## config.mk

```make
export PLATFORM = asap7
export DESIGN_NAME = imm_encoder
export DESIGN_NICKNAME = d
export VERILOG_FILES = /design/src/rtl/imm_encoder.sv
export SDC_FILE = /design/constraint.sdc
export NUM_CORES = 1
export LEC_CHECK = 0
export ABC_CLOCK_PERIOD_IN_PS = 290
export BUFFER_PORTS_ARGS = -buffer_cell BUFx3_ASAP7_75t_R
export CORE_MARGIN = 1
export CORE_UTILIZATION = 50
export CORNER = TC
export DETAILED_ROUTE_END_ITERATION = 12
export PLACE_DENSITY = 0.76
export SYNTH_ARGS = -nofsm -noshare
export SYNTH_HDL_FRONTEND = slang
export SYNTH_SLANG_ARGS = --single-unit
```

## constraint.sdc

```tcl
# times in ps, capacitances in fF
create_clock -name clk -period 290 [get_ports clk]
set_clock_uncertainty 15 [all_clocks]
set_input_delay 58 -clock clk [delete_from_list [all_inputs] [get_ports clk]]
set_output_delay 58 -clock clk [all_outputs]
set_load 0.5 [all_outputs]
```

## src/rtl/imm_encoder.sv

```systemverilog
// Constant-to-immediate encoder: turns a 32-bit constant or branch byte offset
// into the shortest (imm, eop) beat stream the immediate extender rebuilds exactly.
module imm_encoder (
    input  logic        clk,
    input  logic        reset,
    input  logic        in_valid,
    output logic        in_ready,
    input  logic [31:0] in_value,
    input  logic        in_branch,
    output logic        out_valid,
    input  logic        out_ready,
    output logic [15:0] out_imm,
    output logic [1:0]  out_eop,
    output logic        out_last,
    output logic        out_err
);

    typedef enum logic [1:0] {
        IDLE = 2'b00,
        ONE  = 2'b01,
        HI   = 2'b10,
        LO   = 2'b11
    } state_t;

    localparam logic [1:0] EOP_SEXT  = 2'b00;
    localparam logic [1:0] EOP_ZEXT  = 2'b01;
    localparam logic [1:0] EOP_UPPER = 2'b10;
    localparam logic [1:0] EOP_BR    = 2'b11;

    state_t      r_state;
    logic        r_out_valid;
    logic [15:0] r_out_imm;
    logic [1:0]  r_out_eop;
    logic        r_out_last;
    logic        r_out_err;
    logic [15:0] r_lo_imm;

    state_t      w_next_state;
    logic        w_next_valid;
    logic [15:0] w_next_imm;
    logic [1:0]  w_next_eop;
    logic        w_next_last;
    logic        w_next_err;
    logic [15:0] w_next_lo_imm;

    logic        w_accept;
    logic        w_sext_ok;
    logic        w_zext_ok;
    logic        w_upper_ok;
    logic        w_branch_ok;

    assign in_ready  = (r_state == IDLE) && !reset;
    assign w_accept  = in_valid && in_ready;

    assign w_sext_ok   = (&in_value[31:15]) || (~|in_value[31:15]);
    assign w_zext_ok   = ~|in_value[31:16];
    assign w_upper_ok  = ~|in_value[15:0];
    // Branch offsets must be word aligned and fit an 18-bit signed byte offset.
    assign w_branch_ok = (in_value[1:0] == 2'b00) &&
                         ((&in_value[31:17]) || (~|in_value[31:17]));

    always_comb begin
        w_next_state  = r_state;
        w_next_valid  = r_out_valid;
        w_next_imm    = r_out_imm;
        w_next_eop    = r_out_eop;
        w_next_last   = r_out_last;
        w_next_err    = r_out_err;
        w_next_lo_imm = r_lo_imm;
        case (r_state)
            IDLE: begin
                if (w_accept) begin
                    w_next_valid = 1'b1;
                    w_next_last  = 1'b1;
                    w_next_err   = 1'b0;
                    w_next_state = ONE;
                    if (in_branch) begin
                        w_next_eop = EOP_BR;
                        if (w_branch_ok) begin
                            w_next_imm = in_value[17:2];
                        end else begin
                            w_next_imm = 16'h0000;
                            w_next_err = 1'b1;
                        end
                    end else if (w_sext_ok) begin
                        w_next_imm = in_value[15:0];
                        w_next_eop = EOP_SEXT;
                    end else if (w_zext_ok) begin
                        w_next_imm = in_value[15:0];
                        w_next_eop = EOP_ZEXT;
                    end else if (w_upper_ok) begin
                        w_next_imm = in_value[31:16];
                        w_next_eop = EOP_UPPER;
                    end else begin
                        w_next_imm    = in_value[31:16];
                        w_next_eop    = EOP_UPPER;
                        w_next_last   = 1'b0;
                        w_next_lo_imm = in_value[15:0];
                        w_next_state  = HI;
                    end
                end else begin
                    w_next_valid = 1'b0;
                end
            end
            ONE, LO: begin
                if (out_ready) begin
                    w_next_valid = 1'b0;
                    w_next_state = IDLE;
                end else begin
                    w_next_valid = 1'b1;
                end
            end
            HI: begin
                if (out_ready) begin
                    w_next_imm   = r_lo_imm;
                    w_next_eop   = EOP_ZEXT;
                    w_next_last  = 1'b1;
                    w_next_state = LO;
                end else begin
                    w_next_valid = 1'b1;
                end
            end
            default: begin
                w_next_valid = 1'b0;
                w_next_state = IDLE;
            end
        endcase
    end

    // State and registered beat outputs; reset drops any pending low half.
    always_ff @(posedge clk) begin
        if (reset) begin
            r_state     <= IDLE;
            r_out_valid <= 1'b0;
            r_out_imm   <= 16'h0000;
            r_out_eop   <= 2'b00;
            r_out_last  <= 1'b0;
            r_out_err   <= 1'b0;
            r_lo_imm    <= 16'h0000;
        end else begin
            r_state     <= w_next_state;
            r_out_valid <= w_next_valid;
            r_out_imm   <= w_next_imm;
            r_out_eop   <= w_next_eop;
            r_out_last  <= w_next_last;
            r_out_err   <= w_next_err;
            r_lo_imm    <= w_next_lo_imm;
        end
    end

    assign out_valid = r_out_valid;
    assign out_imm   = r_out_imm;
    assign out_eop   = r_out_eop;
    assign out_last  = r_out_last;
    assign out_err   = r_out_err;

endmodule
```

## asap7_excerpts/config.mk

```make
# Excerpt of asap7/config.mk
# A value set with ?= is a default, which the design's own settings replace.
export DONT_USE_CELLS          = *x1p*_ASAP7* *xp*_ASAP7*
export DONT_USE_CELLS          += SDF* ICG*
export PLACE_DENSITY ?= 0.60
export MIN_ROUTING_LAYER       ?= M2
export MIN_CLK_ROUTING_LAYER   ?= M4
export MAX_ROUTING_LAYER       ?= M7
```

## asap7_excerpts/tech.lef

```lef
# Excerpt of asap7/lef/asap7_tech_1x_201209.lef
LAYER M2
  TYPE ROUTING ;
  DIRECTION HORIZONTAL ;
  WIDTH 0.018 ;
  PITCH 0.045 0.036 ;
END M2
LAYER M3
  TYPE ROUTING ;
  DIRECTION VERTICAL ;
  PITCH 0.036 ;
  WIDTH 0.018 ;
END M3
LAYER M4
  TYPE ROUTING ;
  DIRECTION HORIZONTAL ;
  PITCH 0.048 ;
  WIDTH 0.024 ;
END M4
LAYER M5
  TYPE ROUTING ;
  DIRECTION VERTICAL ;
  PITCH 0.048 ;
  WIDTH 0.024 ;
END M5
LAYER M6
  TYPE ROUTING ;
  DIRECTION HORIZONTAL ;
  PITCH 0.064 ;
  WIDTH 0.032 ;
END M6
LAYER M7
  TYPE ROUTING ;
  DIRECTION VERTICAL ;
  PITCH 0.064 ;
  WIDTH 0.032 ;
  TYPE ROUTING ;
  DIRECTION VERTICAL ;
END M7
# Excerpt of asap7/lef/asap7sc7p5t_28_R_1x_220121a.lef
SITE asap7sc7p5t
  CLASS CORE ;
  SIZE 0.054 BY 0.270 ;
END asap7sc7p5t
```

## asap7_excerpts/setRC.tcl

```tcl
# Excerpt of asap7/setRC.tcl
# Resistance in kohm and capacitance in fF, per um of wire. Final timing uses extracted values instead.
set_layer_rc -layer M2 -resistance 4.62311E-02 -capacitance 1.84542E-01
set_layer_rc -layer M3 -resistance 3.63251E-02 -capacitance 1.53955E-01
set_layer_rc -layer M4 -resistance 2.03083E-02 -capacitance 1.89434E-01
set_layer_rc -layer M5 -resistance 1.93005E-02 -capacitance 1.71593E-01
set_layer_rc -layer M6 -resistance 1.18619E-02 -capacitance 1.76146E-01
set_layer_rc -layer M7 -resistance 1.25311E-02 -capacitance 1.47030E-01
set_wire_rc -signal -resistance 3.23151E-02 -capacitance 1.73323E-01
set_wire_rc -clock -resistance 5.13971E-02 -capacitance 1.44549E-01
```

## asap7_excerpts/cells.lib

```liberty
/* An excerpt, not the whole library; the values are those that the flow read. It holds, for a
   selection of cell families, the type with the most total area after synthesis of run 1. Some
   cells of the worst setup path after synthesis of run 1 are included. Some of that path's arcs
   have their delay table, with only the index points near the path's slews and loads. Of an arc's
   conditions, only those that set its delay on the path are kept. All files have the units and
   conditions of the first. Everything else is left out. */
/* asap7/lib/NLDM/asap7sc7p5t_AO_RVT_TT_nldm_211120.lib.gz */
library (asap7sc7p5t_AO_RVT_TT_nldm_211120) {
  delay_model : table_lookup;
  capacitive_load_unit (1,ff);
  leakage_power_unit : "1pW";
  time_unit : "1ps";
  voltage_unit : "1V";
  nom_temperature : 25;
  nom_voltage : 0.7;
  operating_conditions (PVT_0P7V_25C) {
    process : 1;
    temperature : 25;
    voltage : 0.7;
  }
  lu_table_template (delay_template_7x7_x1) {
    variable_1 : input_net_transition;
    variable_2 : total_output_net_capacitance;
  }
  cell (AO32x1_ASAP7_75t_R) {
    area : 0.11664;
    pin (Y) {
      direction : output;
      function : "(A1 * A2 * A3) + (B1 * B2)";
      max_capacitance : 46.08;
      timing () {
        related_pin : "A2";
        timing_sense : positive_unate;
        timing_type : combinational;
        when : "(A1 * A3 * B1 * !B2)";
        cell_fall (delay_template_7x7_x1) {
          index_1 ("10, 20");
          index_2 ("0.72, 1.44");
          values ( \
            "29.265, 32.6726", \
            "31.847, 35.2684" \
          );
        }
      }
    }
    pin (A1) {
      direction : input;
      capacitance : 0.502399;
      rise_capacitance : 0.498511;
      fall_capacitance : 0.502399;
    }
    pin (A2) {
      direction : input;
      capacitance : 0.416872;
      rise_capacitance : 0.416872;
      fall_capacitance : 0.413182;
    }
    pin (A3) {
      direction : input;
      capacitance : 0.465327;
      rise_capacitance : 0.465327;
      fall_capacitance : 0.461051;
    }
    pin (B1) {
      direction : input;
      capacitance : 0.443051;
      rise_capacitance : 0.443051;
      fall_capacitance : 0.443037;
    }
    pin (B2) {
      direction : input;
      capacitance : 0.401133;
      rise_capacitance : 0.401133;
      fall_capacitance : 0.395474;
    }
  }
}
/* asap7/lib/NLDM/asap7sc7p5t_INVBUF_RVT_TT_nldm_220122.lib.gz */
library (asap7sc7p5t_INVBUF_RVT_TT_nldm_211120) {
  lu_table_template (delay_template_7x7_x1) {
    variable_1 : input_net_transition;
    variable_2 : total_output_net_capacitance;
  }
  cell (BUFx6f_ASAP7_75t_R) {
    area : 0.1458;
    pin (Y) {
      direction : output;
      function : "A";
      max_capacitance : 184.32;
      timing () {
        related_pin : "A";
        timing_sense : positive_unate;
        timing_type : combinational;
        cell_fall (delay_template_7x7_x1) {
          index_1 ("10, 20, 40");
          index_2 ("2.88, 5.76");
          values ( \
            "17.6858, 19.9362", \
            "21.2604, 23.4789", \
            "27.2737, 29.6023" \
          );
        }
      }
    }
    pin (A) {
      direction : input;
      capacitance : 1.20287;
      rise_capacitance : 1.20169;
      fall_capacitance : 1.20287;
    }
  }
}
/* asap7/lib/NLDM/asap7sc7p5t_OA_RVT_TT_nldm_211120.lib.gz */
library (asap7sc7p5t_OA_RVT_TT_nldm_211120) {
  cell (OA211x2_ASAP7_75t_R) {
    area : 0.11664;
    leakage_power () {
      value : 158.446;
    }
    pin (Y) {
      direction : output;
      function : "(A1 * B * C) + (A2 * B * C)";
      max_capacitance : 92.16;
    }
    pin (A1) {
      direction : input;
      capacitance : 0.488092;
      rise_capacitance : 0.483123;
      fall_capacitance : 0.488092;
    }
    pin (A2) {
      direction : input;
      capacitance : 0.516908;
      rise_capacitance : 0.516651;
      fall_capacitance : 0.516908;
    }
    pin (B) {
      direction : input;
      capacitance : 0.393812;
      rise_capacitance : 0.393812;
      fall_capacitance : 0.387549;
    }
    pin (C) {
      direction : input;
      capacitance : 0.404454;
      rise_capacitance : 0.404454;
      fall_capacitance : 0.395856;
    }
  }
}
/* asap7/lib/NLDM/asap7sc7p5t_SEQ_RVT_TT_nldm_220123.lib */
library (asap7sc7p5t_SEQ_RVT_TT_nldm_220123) {
  cell (DFFHQNx1_ASAP7_75t_R) {
    area : 0.2916;
    leakage_power () {
      value : 229.737;
    }
    pin (QN) {
      direction : output;
      function : "IQN";
      max_capacitance : 46.08;
    }
    pin (CLK) {
      direction : input;
      capacitance : 0.474736;
      rise_capacitance : 0.474467;
      fall_capacitance : 0.474736;
    }
    pin (D) {
      direction : input;
      capacitance : 0.558822;
      rise_capacitance : 0.558822;
      fall_capacitance : 0.555706;
    }
    ff (IQN,IQNN) {
      clocked_on : "CLK";
      next_state : "!D";
    }
  }
}
/* asap7/lib/NLDM/asap7sc7p5t_SIMPLE_RVT_TT_nldm_211120.lib.gz */
library (asap7sc7p5t_SIMPLE_RVT_TT_nldm_211120) {
  lu_table_template (delay_template_7x7_x1) {
    variable_1 : input_net_transition;
    variable_2 : total_output_net_capacitance;
  }
  cell (AND4x1_ASAP7_75t_R) {
    area : 0.10206;
    pin (Y) {
      direction : output;
      function : "(A * B * C * D)";
      max_capacitance : 46.08;
      timing () {
        related_pin : "D";
        timing_sense : positive_unate;
        timing_type : combinational;
        cell_fall (delay_template_7x7_x1) {
          index_1 ("10, 20");
          index_2 ("0.72, 1.44, 2.88");
          values ( \
            "17.7459, 20.509, 25.4792", \
            "21.4189, 24.1359, 29.1128" \
          );
        }
      }
    }
    pin (A) {
      direction : input;
      capacitance : 0.59462;
      rise_capacitance : 0.593463;
      fall_capacitance : 0.59462;
    }
    pin (B) {
      direction : input;
      capacitance : 0.552521;
      rise_capacitance : 0.552521;
      fall_capacitance : 0.541169;
    }
    pin (C) {
      direction : input;
      capacitance : 0.549304;
      rise_capacitance : 0.549304;
      fall_capacitance : 0.53609;
    }
    pin (D) {
      direction : input;
      capacitance : 0.567779;
      rise_capacitance : 0.567779;
      fall_capacitance : 0.554802;
    }
  }
  cell (NAND2x1_ASAP7_75t_R) {
    area : 0.08748;
    leakage_power () {
      value : 91.2355;
    }
    pin (Y) {
      direction : output;
      function : "(!A) + (!B)";
      max_capacitance : 46.08;
    }
    pin (A) {
      direction : input;
      capacitance : 0.990183;
      rise_capacitance : 0.990183;
      fall_capacitance : 0.953971;
    }
    pin (B) {
      direction : input;
      capacitance : 0.990331;
      rise_capacitance : 0.988843;
      fall_capacitance : 0.990331;
    }
  }
  cell (OR4x1_ASAP7_75t_R) {
    area : 0.10206;
    pin (Y) {
      direction : output;
      function : "(A) + (B) + (C) + (D)";
      max_capacitance : 46.08;
      timing () {
        related_pin : "C";
        timing_sense : positive_unate;
        timing_type : combinational;
        cell_fall (delay_template_7x7_x1) {
          index_1 ("5, 10");
          index_2 ("0.72, 1.44, 2.88");
          values ( \
            "35.9731, 40.037, 46.6531", \
            "37.0221, 41.0928, 47.6996" \
          );
        }
      }
      timing () {
        related_pin : "D";
        timing_sense : positive_unate;
        timing_type : combinational;
        cell_fall (delay_template_7x7_x1) {
          index_1 ("5, 10, 20, 40, 80");
          index_2 ("1.44, 2.88, 5.76");
          values ( \
            "40.7448, 47.3437, 58.3922", \
            "41.7428, 48.3407, 59.393", \
            "43.6281, 50.2253, 61.2706", \
            "47.0284, 53.5922, 64.6341", \
            "52.0525, 58.8766, 70.0989" \
          );
        }
      }
    }
    pin (A) {
      direction : input;
      capacitance : 0.596175;
      rise_capacitance : 0.596175;
      fall_capacitance : 0.592498;
    }
    pin (B) {
      direction : input;
      capacitance : 0.551855;
      rise_capacitance : 0.541074;
      fall_capacitance : 0.551855;
    }
    pin (C) {
      direction : input;
      capacitance : 0.547777;
      rise_capacitance : 0.537029;
      fall_capacitance : 0.547777;
    }
    pin (D) {
      direction : input;
      capacitance : 0.567232;
      rise_capacitance : 0.554792;
      fall_capacitance : 0.567232;
    }
  }
}
```

# Yosys cells after proc, flatten, opt, wreduce, memory -nomap -nowiden
# Cells that the tools add are included.
# word_totals
wordCells,72
register_bits,39
out_inout_bits,22
# classes
n_reduce_logical,22
n_bitwise,2
n_mux,34
n_eq_ne,7
# op_table
operator,n
$mux W16,6
$pmux W16 S2,1
$reduce_or A16 Y1,2
$mux W2,12
$reduce_and A17 Y1,1
$reduce_or A17 Y1,1
$reduce_and A15 Y1,1
$reduce_or A15 Y1,1
$mux W1,11
$ne A2 B2 Y1 const B,4
$pmux W2 S3,1
$reduce_and A3 Y1,2
$reduce_and A6 Y1,1
$eq A2 B2 Y1 const B,2
$logic_not A2 Y1,2
$pmux W2 S2,1
$logic_and A1 B1 Y1,3
$logic_not A1 Y1,3
$pmux W1 S3,1
$eq A2 B1 Y1 const B,1
$logic_or A1 B1 Y1,2
$not A1 Y1,2
$pmux W1 S2,1
$reduce_and A2 Y1,1
2 further kinds,2

# Longest topological paths before layout
# Gate-level depths: netlist of run 1.
# depth
depth_word,8
mapped_depth,8

# Worst setup path after synthesis of run 1
# OpenSTA, ideal clock, no wires.
# synth_path
path_kind,input-to-reg
start,input in_value[20]
end,register r_out_imm[4] (netlist: out_imm[4])
n_path_buf,1
cell_stages,7
arrival_ps,303.5
setup_slack_ps,-34.8
path_cell_list,OR4x1 OR4x1 OR4x1 BUFx6f AND4x1 OR4x1 AO32x1
# synth_via
elab_chain_len,8
word_cells_on_any_way,16
# synth_lines
element,line_no,text
"start, declared",8,"input logic [31:0] in_value,"
$reduce_or A15 Y1,60,((&in_value[31:17]) || (~|in_value[31:17]));
$logic_not A1 Y1,60,
$logic_or A1 B1 Y1,60,
$logic_and A1 B1 Y1,59,assign w_branch_ok = (in_value[1:0] == 2'b00) &&
$mux W16,79,if (w_branch_ok) begin
$mux W16 (*),77,if (in_branch) begin
$mux W16 (*),72,if (w_accept) begin
$pmux W16 S2 (*),70,case (r_state)
"end signal, assigned",143,r_out_imm <= w_next_imm;
"end, declared",32,logic [15:0] r_out_imm;
# Every way passes the cells marked *; elsewhere a longest branch is shown, timed or not. The select of a mux whose other input is x is not followed.
# A chain may end at the register's enable or synchronous reset.

# Final worst setup path of run 1
# layout_path
start,register r_state[1]
end,register r_lo_imm[9]
# layout_via
elab_chain_len,4
# layout_lines
element,line_no,text
"start, declared",30,state_t r_state;
"start signal, assigned",141,r_state <= w_next_state;
$logic_not A2 Y1 (*),"52, 70",
$logic_and A1 B1 Y1,52,assign in_ready = (r_state == IDLE) && !reset;
$logic_and A1 B1 Y1,53,assign w_accept = in_valid && in_ready;
$reduce_and A6 Y1 (no source line) (*),-,
"end signal, assigned",147,r_lo_imm <= w_next_lo_imm;
"end, declared",36,logic [15:0] r_lo_imm;
# Every way passes the cells marked *; elsewhere a longest branch is shown, timed or not.

# Use of the excerpt's cells after synthesis of run 1
# synth_cells_by_type
cell_type,n,total_area_um2
DFFHQNx1,39,11.372
OA211x2,46,5.365
NAND2x1,32,2.799
OR4x1,23,2.347
AND4x1,18,1.837
AO32x1,13,1.516
BUFx6f,1,0.146
other types (18),110,8.894
total,282,34.278

# Slew, load and delay along the worst setup path after synthesis of run 1
# OpenSTA, ideal clock, no wires.
# synth_path_start
path_kind,input-to-reg
input_arrival_ps,58.0
# synth_path_arcs
cell_type,arc,edges,in_slew_ps,fanout,load_fF,arc_delay_ps,out_arrival_ps
OR4x1,D to Y,fall to fall,0.0,2,1.57,40.3,98.3
OR4x1,D to Y,fall to fall,20.1,2,1.58,44.3,142.6
OR4x1,D to Y,fall to fall,20.2,5,3.42,52.3,195.0
BUFx6f,A to Y,fall to fall,32.2,10,5.52,27.0,222.0
AND4x1,D to Y,fall to fall,11.7,1,0.55,17.7,239.7
OR4x1,C to Y,fall to fall,7.5,1,0.41,34.8,274.5
AO32x1,A2 to Y,fall to fall,12.0,1,0.56,29.0,303.5
# synth_path_end
arrival_ps,303.5
required_ps,268.7
setup_slack_ps,-34.8

==> results of run 1 <==
## per-stage QoR
stage | setup TNS (ps) | hold slack (ps) | power [W]
floorplan | -551 | 38.7 | 0.000249
finish | 0 | 7.96 | 0.000384
global placement | -1120 | 46.3 | 0.000297
global route | 0 | 6.25 | 0.000395
detailed placement | -1192 | 48.7 | 0.000297
CTS | 0 | 7.40 | 0.000384
## per-layer routing
metal  track usage  vias up  share of wire
M2           0.243     1687           0.37
M4          0.0236       38           0.13
M6               0        0              0
M3           0.184      285           0.46
M1               -     1253              -
M7               0        -              0
M5          0.0339        0          0.038
## registers in the layout, indices dropped and copies added, names as in the netlist
name and count:
out_imm 16, out_last 1, out_valid 1, r_state 2
out_eop 2, r_lo_imm 16, out_err 1
## power groups by stage
stage	Clock [W]	Sequential (W)	Combinational [W]
3_5_place_dp	0	0.000188	0.000109
6_report	0.0000938	0.000181	0.000110
5_1_grt	0.0000985	0.000182	0.000114
4_1_cts	0.0000940	0.000181	0.000109
2_1_floorplan	0	0.000188	0.0000605
3_3_place_gp	0	0.000188	0.000108
## critical path, cell delays in order, from the launching register on
cell and delay, ps:
DFFHQNx1 61, AND2x2 27, AND4x1 40, NAND2x1 12
OR3x1 40, BUFx6f 30, NAND2x1 13, OA211x2 28
## cell type report
| type | instances | share of cell area |
|---|---|---|
| Sequential cell | 39 | 0.252 |
| Clock buffer | 6 | 0.0126 |
| Tap cell | 60 | 0.0387 |
| Multi-Input combinational cell | 193 | 0.447 |
| Clock inverter | 2 | 0.00387 |
| Timing Repair Buffer | 109 | 0.219 |
| Inverter | 29 | 0.0281 |
## worst max path at each step
| stage | from | to | slack (ps) |
|---|---|---|---|
| 2_1_floorplan | in_value[25] | out_imm[4]$_SDFFE_PP0P_ | -24 |
| 3_5_place_dp | in_value[25] | out_imm[13]$_SDFFE_PP0P_ | -40 |
| 6_report | r_state[1]$_SDFFE_PP0P_ | r_lo_imm[9]$_SDFFE_PP0P_ | 9 |
| 5_1_grt | r_state[1]$_SDFFE_PP0P_ | r_state[1]$_SDFFE_PP0P_ | 0.9 |
| 4_1_cts | r_state[1]$_SDFFE_PP0P_ | r_state[1]$_SDFFE_PP0P_ | 8 |
| 3_3_place_gp | in_value[25] | out_imm[13]$_SDFFE_PP0P_ | -39 |
## cell families after synthesis
kind of cell / Yosys count / share of synthesized area
AND/OR/NAND/NOR: 104 / 0.288
AO/OA/AOI/OAI: 89 / 0.295
buffers and inverters: 50 / 0.0846
flip-flops: 39 / 0.332
## cell usage in the layout, fill, tap and decap left out, types with 6 or more instances in the layout
| cell | n |
|---|---|
| INVx1 | 29 |
| OR4x1 | 23 |
| OA21x2 | 10 |
| AO32x1 | 13 |
| AND2x2 | 11 |
| NAND2x1 | 32 |
| NOR2x1 | 7 |
| OAI21x1 | 6 |
| BUFx6f | 6 |
| AO21x1 | 10 |
| BUFx3 | 103 |
| AND4x1 | 18 |
| DFFHQNx1 | 39 |
| OA211x2 | 46 |
==> results by group, run 1 <==
Pwr
  • Leak: 45.3 nW
  • Maximum vdd ir drop: 0.00216 V
  • Pwr per Cell Area: 8500 mW/mm²
  • Total internal power: 0.000271 W
  • Seq pwr share: 0.471
  • Logic gate share of total power: 0.285
  • Clk pwr share: 0.244
  • Switching power total: 0.000113 W
  • Switching Share: 0.295

Global routing
  • First-pass GRT wire length: 1380 µm
  • Largest net degree at the start of global routing: 28
  • Total GRT Usage: 0.0993
  • Vias in the first global route: 2873
  • Total congestion overflow: 0

Placement
  • Post-place setup slack: -40.0 ps
  • Routability Congestion: 0.561
  • IO Port Bufs: 58
  • Dpl cell area: 44.5 µm²
  • Post-DP HPWL: 661 µm
  • Placed Cells: 430

Logic synthesis
  • Syn Area/Cell: 0.122 µm²
  • Commonest cells in the netlist: 46 x OA211x2, 39 x DFFHQNx1, 32 x NAND2x1, 29 x INVx1, 23 x OR4x1
  • Count leader, synth: OA211x2
  • Area share of the largest cell type after synthesis: 0.332
  • Count of cell types in the netlist: 25
  • Primary FF master, synth: DFFHQNx1
  • Syn. warnings: 1
  • Post-Synthesis Cells: 282
  • Leading area contributor after synthesis: DFFHQNx1
  • Top cells by area in the synthesized netlist: DFFHQNx1 33%, OA211x2 16%, NAND2x1 8.2%
  • Yosys reg bits: 39
  • Mapped Nets: 319
  • Synthesized cell area: 34.3 µm²
  • Register area share after synthesis: 0.332
  • Post-synth ARST share: 0

Worst setup path
  • FF-to-FF path depth: 7
  • Worst EP required: 318 ps
  • Class of the most critical setup path: flop to flop
  • Endpoint class of the critical path: flop
  • Crit path launch type: flop
  • FF-to-FF Start: r_state[1]$_SDFFE_PP0P_
  • Worst R2R Setup Slack: 9 ps
  • R2r endpoint: r_lo_imm[9]$_SDFFE_PP0P_
  • CP Data Arrival Time: 310 ps
  • Largest fanout on the critical path: 14

Clock network
  • Clock Tree Buf Depth: 2
  • CTS tree: built
  • Num CTS Buffers: 5
  • Worst-Skew Late Latency: 57 ps
  • TritonCTS Sinks: 39
  • # hold bufs at CTS: 0
  • Setup bufs post-CTS: 0
  • CTS resizes: 0
  • CTS clock-pin slew for the worst setup and hold paths: 42 ps
  • Root Buffer: BUFx2
  • H-Tree Depth: 2

Final layout
  • Layout Nets: 414
  • Sequential Area: 11.4 µm²
  • Ant. Diodes: 0
  • Synth-to-layout area growth: 31.9%
  • Non-filler cells, final: 438
  • Footprint of the multi-input gates: 20.2 µm²
  • Fraction of final layout cells sized beyond drive strength 1: 0.495
  • Design Area, Final: 45.2 µm²
  • Core Util, Final: 0.680
  • Filler cells: 369

Route
  • Wl on M2: 317 µm
  • WL M3: 390 µm
  • Drt pass-1 iters: 4
  • DRT antenna net count: 0
  • Routed WL: 853 µm
  • Remaining DRCs: 0
  • Vias post-DR: 3263
  • M4 WL post-DR: 113 µm
  • DR vias/cell: 7.45
  • Wire length per cell: 1.95 µm
  • Iter 0 DRT Violations: 89

Timing
  • Max Fclk: 3560 MHz
  • Hold Fails Final Rpt: 0
  • Max-slew violations: 0
  • Fin crit period: 281 ps
  • Fin worst setup slack: 8.76 ps
  • Setup violators final: 0
  • Relative max-transition margin: 0.707
  • Unrepaired setup endpoints after global routing: no
  • Final cycle utilization of the critical path: 0.970
  • Worst slew pin tran: 93.8 ps

Floorplan
  • Die ar.: 106 µm²
  • Core area: 66.5 µm²
  • IO Pins: 59
  • Die H: 10.3 µm
  • Initial Util: 0.516
  • Std cell rows: 30
  • Chip width: 10.3 µm

Outcome
  • Outcome: finished clean

Worst hold path
  • Cell count of the worst hold path: 3
  • Type of the tightest min-delay check: input port to flop
  • Hold EP: out_imm[0]$_SDFFE_PP0P_
  • HP Start: reset

Run
  • Max-Cap Viols: 0
Power figures use the tool's default switching activity.
==> run 2: changes to the inputs <==
Settings changed: BUFFER_PORTS_ARGS -buffer_cell BUFx3_ASAP7_75t_R to not set, CORE_UTILIZATION 50 to 56, DONT_BUFFER_PORTS set to 1, PLACE_DENSITY 0.76 to 0.75.
==> results by group, run 2 (same netlist as run 1, synthesis figures left out) <==
Clock network
  • Worst-Skew Late Latency: 55 ps
  • CTS tree: built
  • Root Buffer: BUFx2
  • Setup bufs post-CTS: 0
  • Num CTS Buffers: 5
  • TritonCTS Sinks: 39
  • H-Tree Depth: 2
  • Clock Tree Buf Depth: 2
  • CTS clock-pin slew for the worst setup and hold paths: 35 ps

Final layout
  • Most common cell after layout, fill and taps aside: OA211x2
  • Ant. Diodes: 0
  • Fraction of final layout cells sized beyond drive strength 1: 0.389
  • Core Util, Final: 0.663
  • Commonest non-fill, non-tap cells in the layout: 46 x OA211x2, 39 x DFFHQNx1, 32 x NAND2x1, 29 x INVx1, 25 x BUFx2
  • Synth-to-layout area growth: 13.7%
  • Layout Nets: 347

Timing
  • Final cycle utilization of the critical path: 0.958
  • Setup violators final: 0
  • Worst slew pin tran: 104 ps
  • Hold Fails Final Rpt: 0
  • Fin crit period: 278 ps
  • Relative max-transition margin: 0.676
  • Max-slew violations: 0
  • Max Fclk: 3600 MHz
  • Unrepaired setup endpoints after global routing: no

Worst setup path
  • FF-to-FF Start: r_state[1]$_SDFFE_PP0P_
  • FF-to-FF path depth: 7
  • Critical path, cell by cell: AND2x2 > AND4x1 > NAND2x1 > OR3x2 > BUFx6f > OA211x2 > NOR2x1
  • Slowest cell delay on critical path: 59 ps
  • Endpoint class of the critical path: flop
  • CP Data Arrival Time: 307 ps
  • Class of the most critical setup path: flop to flop
  • Largest fanout on the critical path: 5
  • Crit-path slowest cell: DFFHQNx1
  • Crit path launch type: flop
  • Worst R2R Setup Slack: 12 ps
  • Worst EP required: 319 ps
  • R2r endpoint: r_state[1]$_SDFFE_PP0P_

Placement
  • Routability Congestion: 0.559
  • Post-DP HPWL: 602 µm
  • IO Port Bufs: 0

Global routing
  • Most Crowded Layer GR: M2
  • Total congestion overflow: 0
  • First-pass GRT wire length: 1330 µm
  • M2 usage: 0.260
  • Total GRT Usage: 0.107
  • Largest net degree at the start of global routing: 28
  • M3 GRT Util: 0.193
  • Vias in the first global route: 2635
  • M4 Usage GRT: 0.0400

Worst hold path
  • Cell count of the worst hold path: 2
  • HP Start: out_ready
  • Type of the tightest min-delay check: input port to flop
  • Hold EP: r_state[1]$_SDFFE_PP0P_

Floorplan
  • Core area: 58.8 µm²
  • IO Pins: 59
  • Std cell rows: 28
  • Die ar.: 96.5 µm²
  • Die H: 9.82 µm
  • Chip width: 9.82 µm
  • Initial Util: 0.583

Outcome
  • Outcome: finished clean

Pwr
  • Maximum vdd ir drop: 0.00186 V
  • Pwr per Cell Area: 9020 mW/mm²
  • Leak: 36.2 nW
  • Final Total Pwr: 0.000352 W

Route
  • Routed WL: 863 µm
  • Drt pass-1 iters: 2
  • Iter 0 DRT Violations: 107
  • DRT antenna net count: 0
  • Remaining DRCs: 0
  • Vias post-DR: 3035
  • DR vias/cell: 8.27
  • Wire length per cell: 2.35 µm

Run
  • Max-Cap Viols: 0
run 2: changes by cell type in the layout (fill, tap and decap cells not counted), sizes merged:
cell  change
INV       -1
BUF      -66
run 2: through the flow:
| stage | worst slack [ps] | cells | setup TNS, ps | hold WS (ps) | cell area, µm² |
|---|---|---|---|---|---|
| global route | 2.95 | 367 | 0 | 0.368 | 39.0 |
| finish | 12.3 | 367 | 0 | 3.75 | 39.0 |
| floorplan | -24.2 | 282 | -551 | 38.7 | 34.6 |
| CTS | 3.56 | 365 | 0 | 1.62 | 38.8 |
| detailed placement | -17.5 | 338 | -311 | 39.7 | 36.7 |
| global placement | -16.4 | 338 | -277 | 39.5 | 36.7 |
run 2: report_power, final:
part / leakage [nW] / switching, W / total, W / internal (W)
sequential: 8.69 / 0.00000567 / 0.000181 / 0.000175
clock: 0.861 / 0.0000544 / 0.0000941 / 0.0000397
combinational: 26.6 / 0.0000371 / 0.0000765 / 0.0000393
total: 36.2 / 0.0000972 / 0.000352 / 0.000254
run 2: area by class of cell:
| class | instances | area, µm² |
|---|---|---|
| tap | 56 | 1.63 |
| fill | 331 | 19.8 |
| clock buffer | 7 | 0.685 |
| timing repair buffer | 42 | 3.73 |
| clock inverter | 1 | 0.0729 |
| inverter | 29 | 1.27 |
| multi-input combinational | 193 | 20.2 |
| sequential | 39 | 11.4 |
run 2: worst max-delay path, delay by kind of cell (launching register included):
kind	cells	cell delay, ps
compound gates	1	39
buf+inv	1	25
flops	1	59
simple gates	5	131
run 2: metal layers:
| metal | share of wire | vias to the layer above | routed length, µm |
|---|---|---|---|
| M4 | 0.17 | 37 | 145 |
| M7 | 0 | - | 0 |
| M3 | 0.44 | 289 | 381 |
| M1 | - | 1119 | - |
| M6 | 0 | 0 | 0 |
| M5 | 0.048 | 0 | 41 |
| M2 | 0.34 | 1590 | 295 |
run 2: how the worst max path moves through the flow:
stage	start	to	slack, ps	cells after the start
6_report	r_state[1]$_SDFFE_PP0P_	r_state[1]$_SDFFE_PP0P_	12	7
5_1_grt	r_state[1]$_SDFFE_PP0P_	out_imm[0]$_SDFFE_PP0P_	3	9
4_1_cts	r_state[1]$_SDFFE_PP0P_	r_state[1]$_SDFFE_PP0P_	4	7
3_5_place_dp	in_value[25]	out_imm[14]$_SDFFE_PP0P_	-18	7
3_3_place_gp	in_value[25]	out_imm[14]$_SDFFE_PP0P_	-16	7
2_1_floorplan	in_value[25]	out_imm[4]$_SDFFE_PP0P_	-24	7
run 2: repair_timing:
item / 4_1_cts / 5_1_grt
hold buffers: 19 / 0
setup endpoints to repair: 0 / 1
resized for setup: 0 / 2
hold endpoints to repair: 20 / 0
==> run 3: changes to the inputs <==
Settings changed: PLACE_DENSITY 0.75 to 0.77.
==> results by group, run 3 (same netlist as run 1, synthesis figures left out) <==
Floorplan
  • Die ar.: 96.5 µm²
  • Die H: 9.82 µm
  • Core area: 58.8 µm²
  • Chip width: 9.82 µm
  • Initial Util: 0.583
  • IO Pins: 59
  • Std cell rows: 28

Placement
  • Post-DP HPWL: 607 µm
  • Dpl cell area: 37.0 µm²
  • IO Port Bufs: 0
  • Placed Cells: 340
  • Routability Congestion: 0.558

Worst setup path
  • Crit path launch type: flop
  • Buffers and inverters on the worst path: 1
  • Worst R2R Setup Slack: 8 ps
  • CP dominant cell by count: NAND2x1
  • CP Data Arrival Time: 308 ps
  • Top delay family on crit path: simple AND/OR/NAND/NOR gates
  • R2r endpoint: r_lo_imm[1]$_SDFFE_PP0P_
  • Largest fanout on the critical path: 5
  • Crit-path slowest cell: DFFHQNx1
  • Slowest cell delay on critical path: 59 ps
  • FF-to-FF Start: r_state[0]$_SDFFE_PP0P_
  • Worst EP required: 317 ps
  • Endpoint class of the critical path: flop
  • Critical path, cell by cell: AND2x2 > AND4x1 > NAND2x1 > OR3x2 > BUFx2 > NAND2x1 > OA211x2
  • FF-to-FF path depth: 7
  • Class of the most critical setup path: flop to flop

Outcome
  • Outcome: finished clean

Worst hold path
  • Cell count of the worst hold path: 2
  • HP Start: out_ready
  • Type of the tightest min-delay check: input port to flop
  • Hold EP: r_state[1]$_SDFFE_PP0P_

Global routing
  • First-pass GRT wire length: 1330 µm
  • Total GRT Usage: 0.107
  • Total congestion overflow: 0
  • Largest net degree at the start of global routing: 28
  • Vias in the first global route: 2668

Route
  • Vias post-DR: 3009
  • DR vias/cell: 8.13
  • Iter 0 DRT Violations: 72
  • DRT antenna net count: 0
  • Remaining DRCs: 0
  • Wire length per cell: 2.34 µm
  • Drt pass-1 iters: 4
  • Routed WL: 867 µm

Clock network
  • Worst-Skew Late Latency: 53 ps
  • CTS clock-pin slew for the worst setup and hold paths: 35 ps
  • Root Buffer: BUFx2
  • CTS tree: built
  • H-Tree Depth: 2
  • Num CTS Buffers: 5
  • Clock Tree Buf Depth: 2
  • TritonCTS Sinks: 39

Timing
  • Final cycle utilization of the critical path: 0.971
  • Final setup TNS: 0 ps
  • Fin crit period: 282 ps
  • Relative max-transition margin: 0.680
  • Setup violators final: 0
  • Unrepaired setup endpoints after global routing: no
  • Worst slew pin tran: 102 ps
  • Max Fclk: 3550 MHz
  • Max-slew violations: 0
  • Hold Fails Final Rpt: 0

Pwr
  • Final Total Pwr: 0.000347 W
  • Maximum vdd ir drop: 0.00169 V
  • Leak: 37.4 nW
  • Pwr per Cell Area: 8810 mW/mm²

Run
  • Max-Cap Viols: 0

Final layout
  • Fraction of final layout cells sized beyond drive strength 1: 0.395
  • Design Area, Final: 39.4 µm²
  • Ant. Diodes: 0
  • Non-filler cells, final: 370
  • Commonest non-fill, non-tap cells in the layout: 46 x OA211x2, 39 x DFFHQNx1, 32 x NAND2x1, 29 x INVx1, 27 x BUFx2
  • Layout Nets: 351
  • Synth-to-layout area growth: 14.9%
  • Most common cell after layout, fill and taps aside: OA211x2
-- run 3: how the worst max path moves through the flow --
| stage | to | cells after the start | slack [ps] | from |
|---|---|---|---|---|
| 2_1_floorplan | out_imm[4]$_SDFFE_PP0P_ | 7 | -24 | in_value[25] |
| 3_3_place_gp | out_imm[14]$_SDFFE_PP0P_ | 7 | -16 | in_value[25] |
| 3_5_place_dp | out_imm[13]$_SDFFE_PP0P_ | 7 | -20 | in_value[25] |
| 4_1_cts | r_state[1]$_SDFFE_PP0P_ | 7 | 0.6 | r_state[1]$_SDFFE_PP0P_ |
| 5_1_grt | r_state[1]$_SDFFE_PP0P_ | 7 | 0.6 | r_state[0]$_SDFFE_PP0P_ |
| 6_report | r_lo_imm[1]$_SDFFE_PP0P_ | 7 | 8 | r_state[0]$_SDFFE_PP0P_ |
-- run 3: stage by stage --
stage | util | hold slack, ps | setup slack [ps]
after detailed placement | 0.629 | 39.6 | -19.6
after floorplan | - | 38.7 | -24.2
after CTS | 0.658 | 0.0214 | 0.642
after global routing | 0.670 | 3.33 | 0.587
final | 0.670 | 5.05 | 8.48
after global placement | 0.629 | 39.4 | -16.4
-- run 3: layout make-up --
| class | instances | area [µm²] |
|---|---|---|
| sequential | 39 | 11.4 |
| multi-input combinational | 193 | 20.2 |
| clock buffer | 7 | 0.685 |
| tap | 56 | 1.63 |
| timing repair buffer | 46 | 4.23 |
| inverter | 29 | 1.27 |
| fill | 339 | 19.4 |
-- run 3: repair_timing --
item	4_1_cts	5_1_grt
hold buffers	14	6
setup endpoints to repair	0	2
gates resized for setup	0	1
hold endpoints to repair	14	6
setup buffers	0	1
-- run 3: worst register-to-register path, stage delays in order (launching register included) --
cell and delay, ps:
DFFHQNx1 59, AND2x2 28, AND4x1 38, NAND2x1 11, OR3x2 42, BUFx2 35, NAND2x1 15, OA211x2 28
-- run 3: power by group --
group          internal (W)  switching, W  leakage (nW)
Combinational     0.0000392     0.0000373          27.9
Sequential         0.000175    0.00000566          8.69
Clock             0.0000383     0.0000510         0.784
Total              0.000253     0.0000939          37.4
-- run 3: routing by layer --
| metal | track usage | up-vias | wire length, µm |
|---|---|---|---|
| M5 | 0.0347 | 0 | 39 |
| M2 | 0.242 | 1558 | 295 |
| M6 | 0 | 0 | 0 |
| M7 | 0 | - | 0 |
| M1 | - | 1126 | - |
| M4 | 0.0499 | 40 | 142 |
| M3 | 0.196 | 285 | 391 |
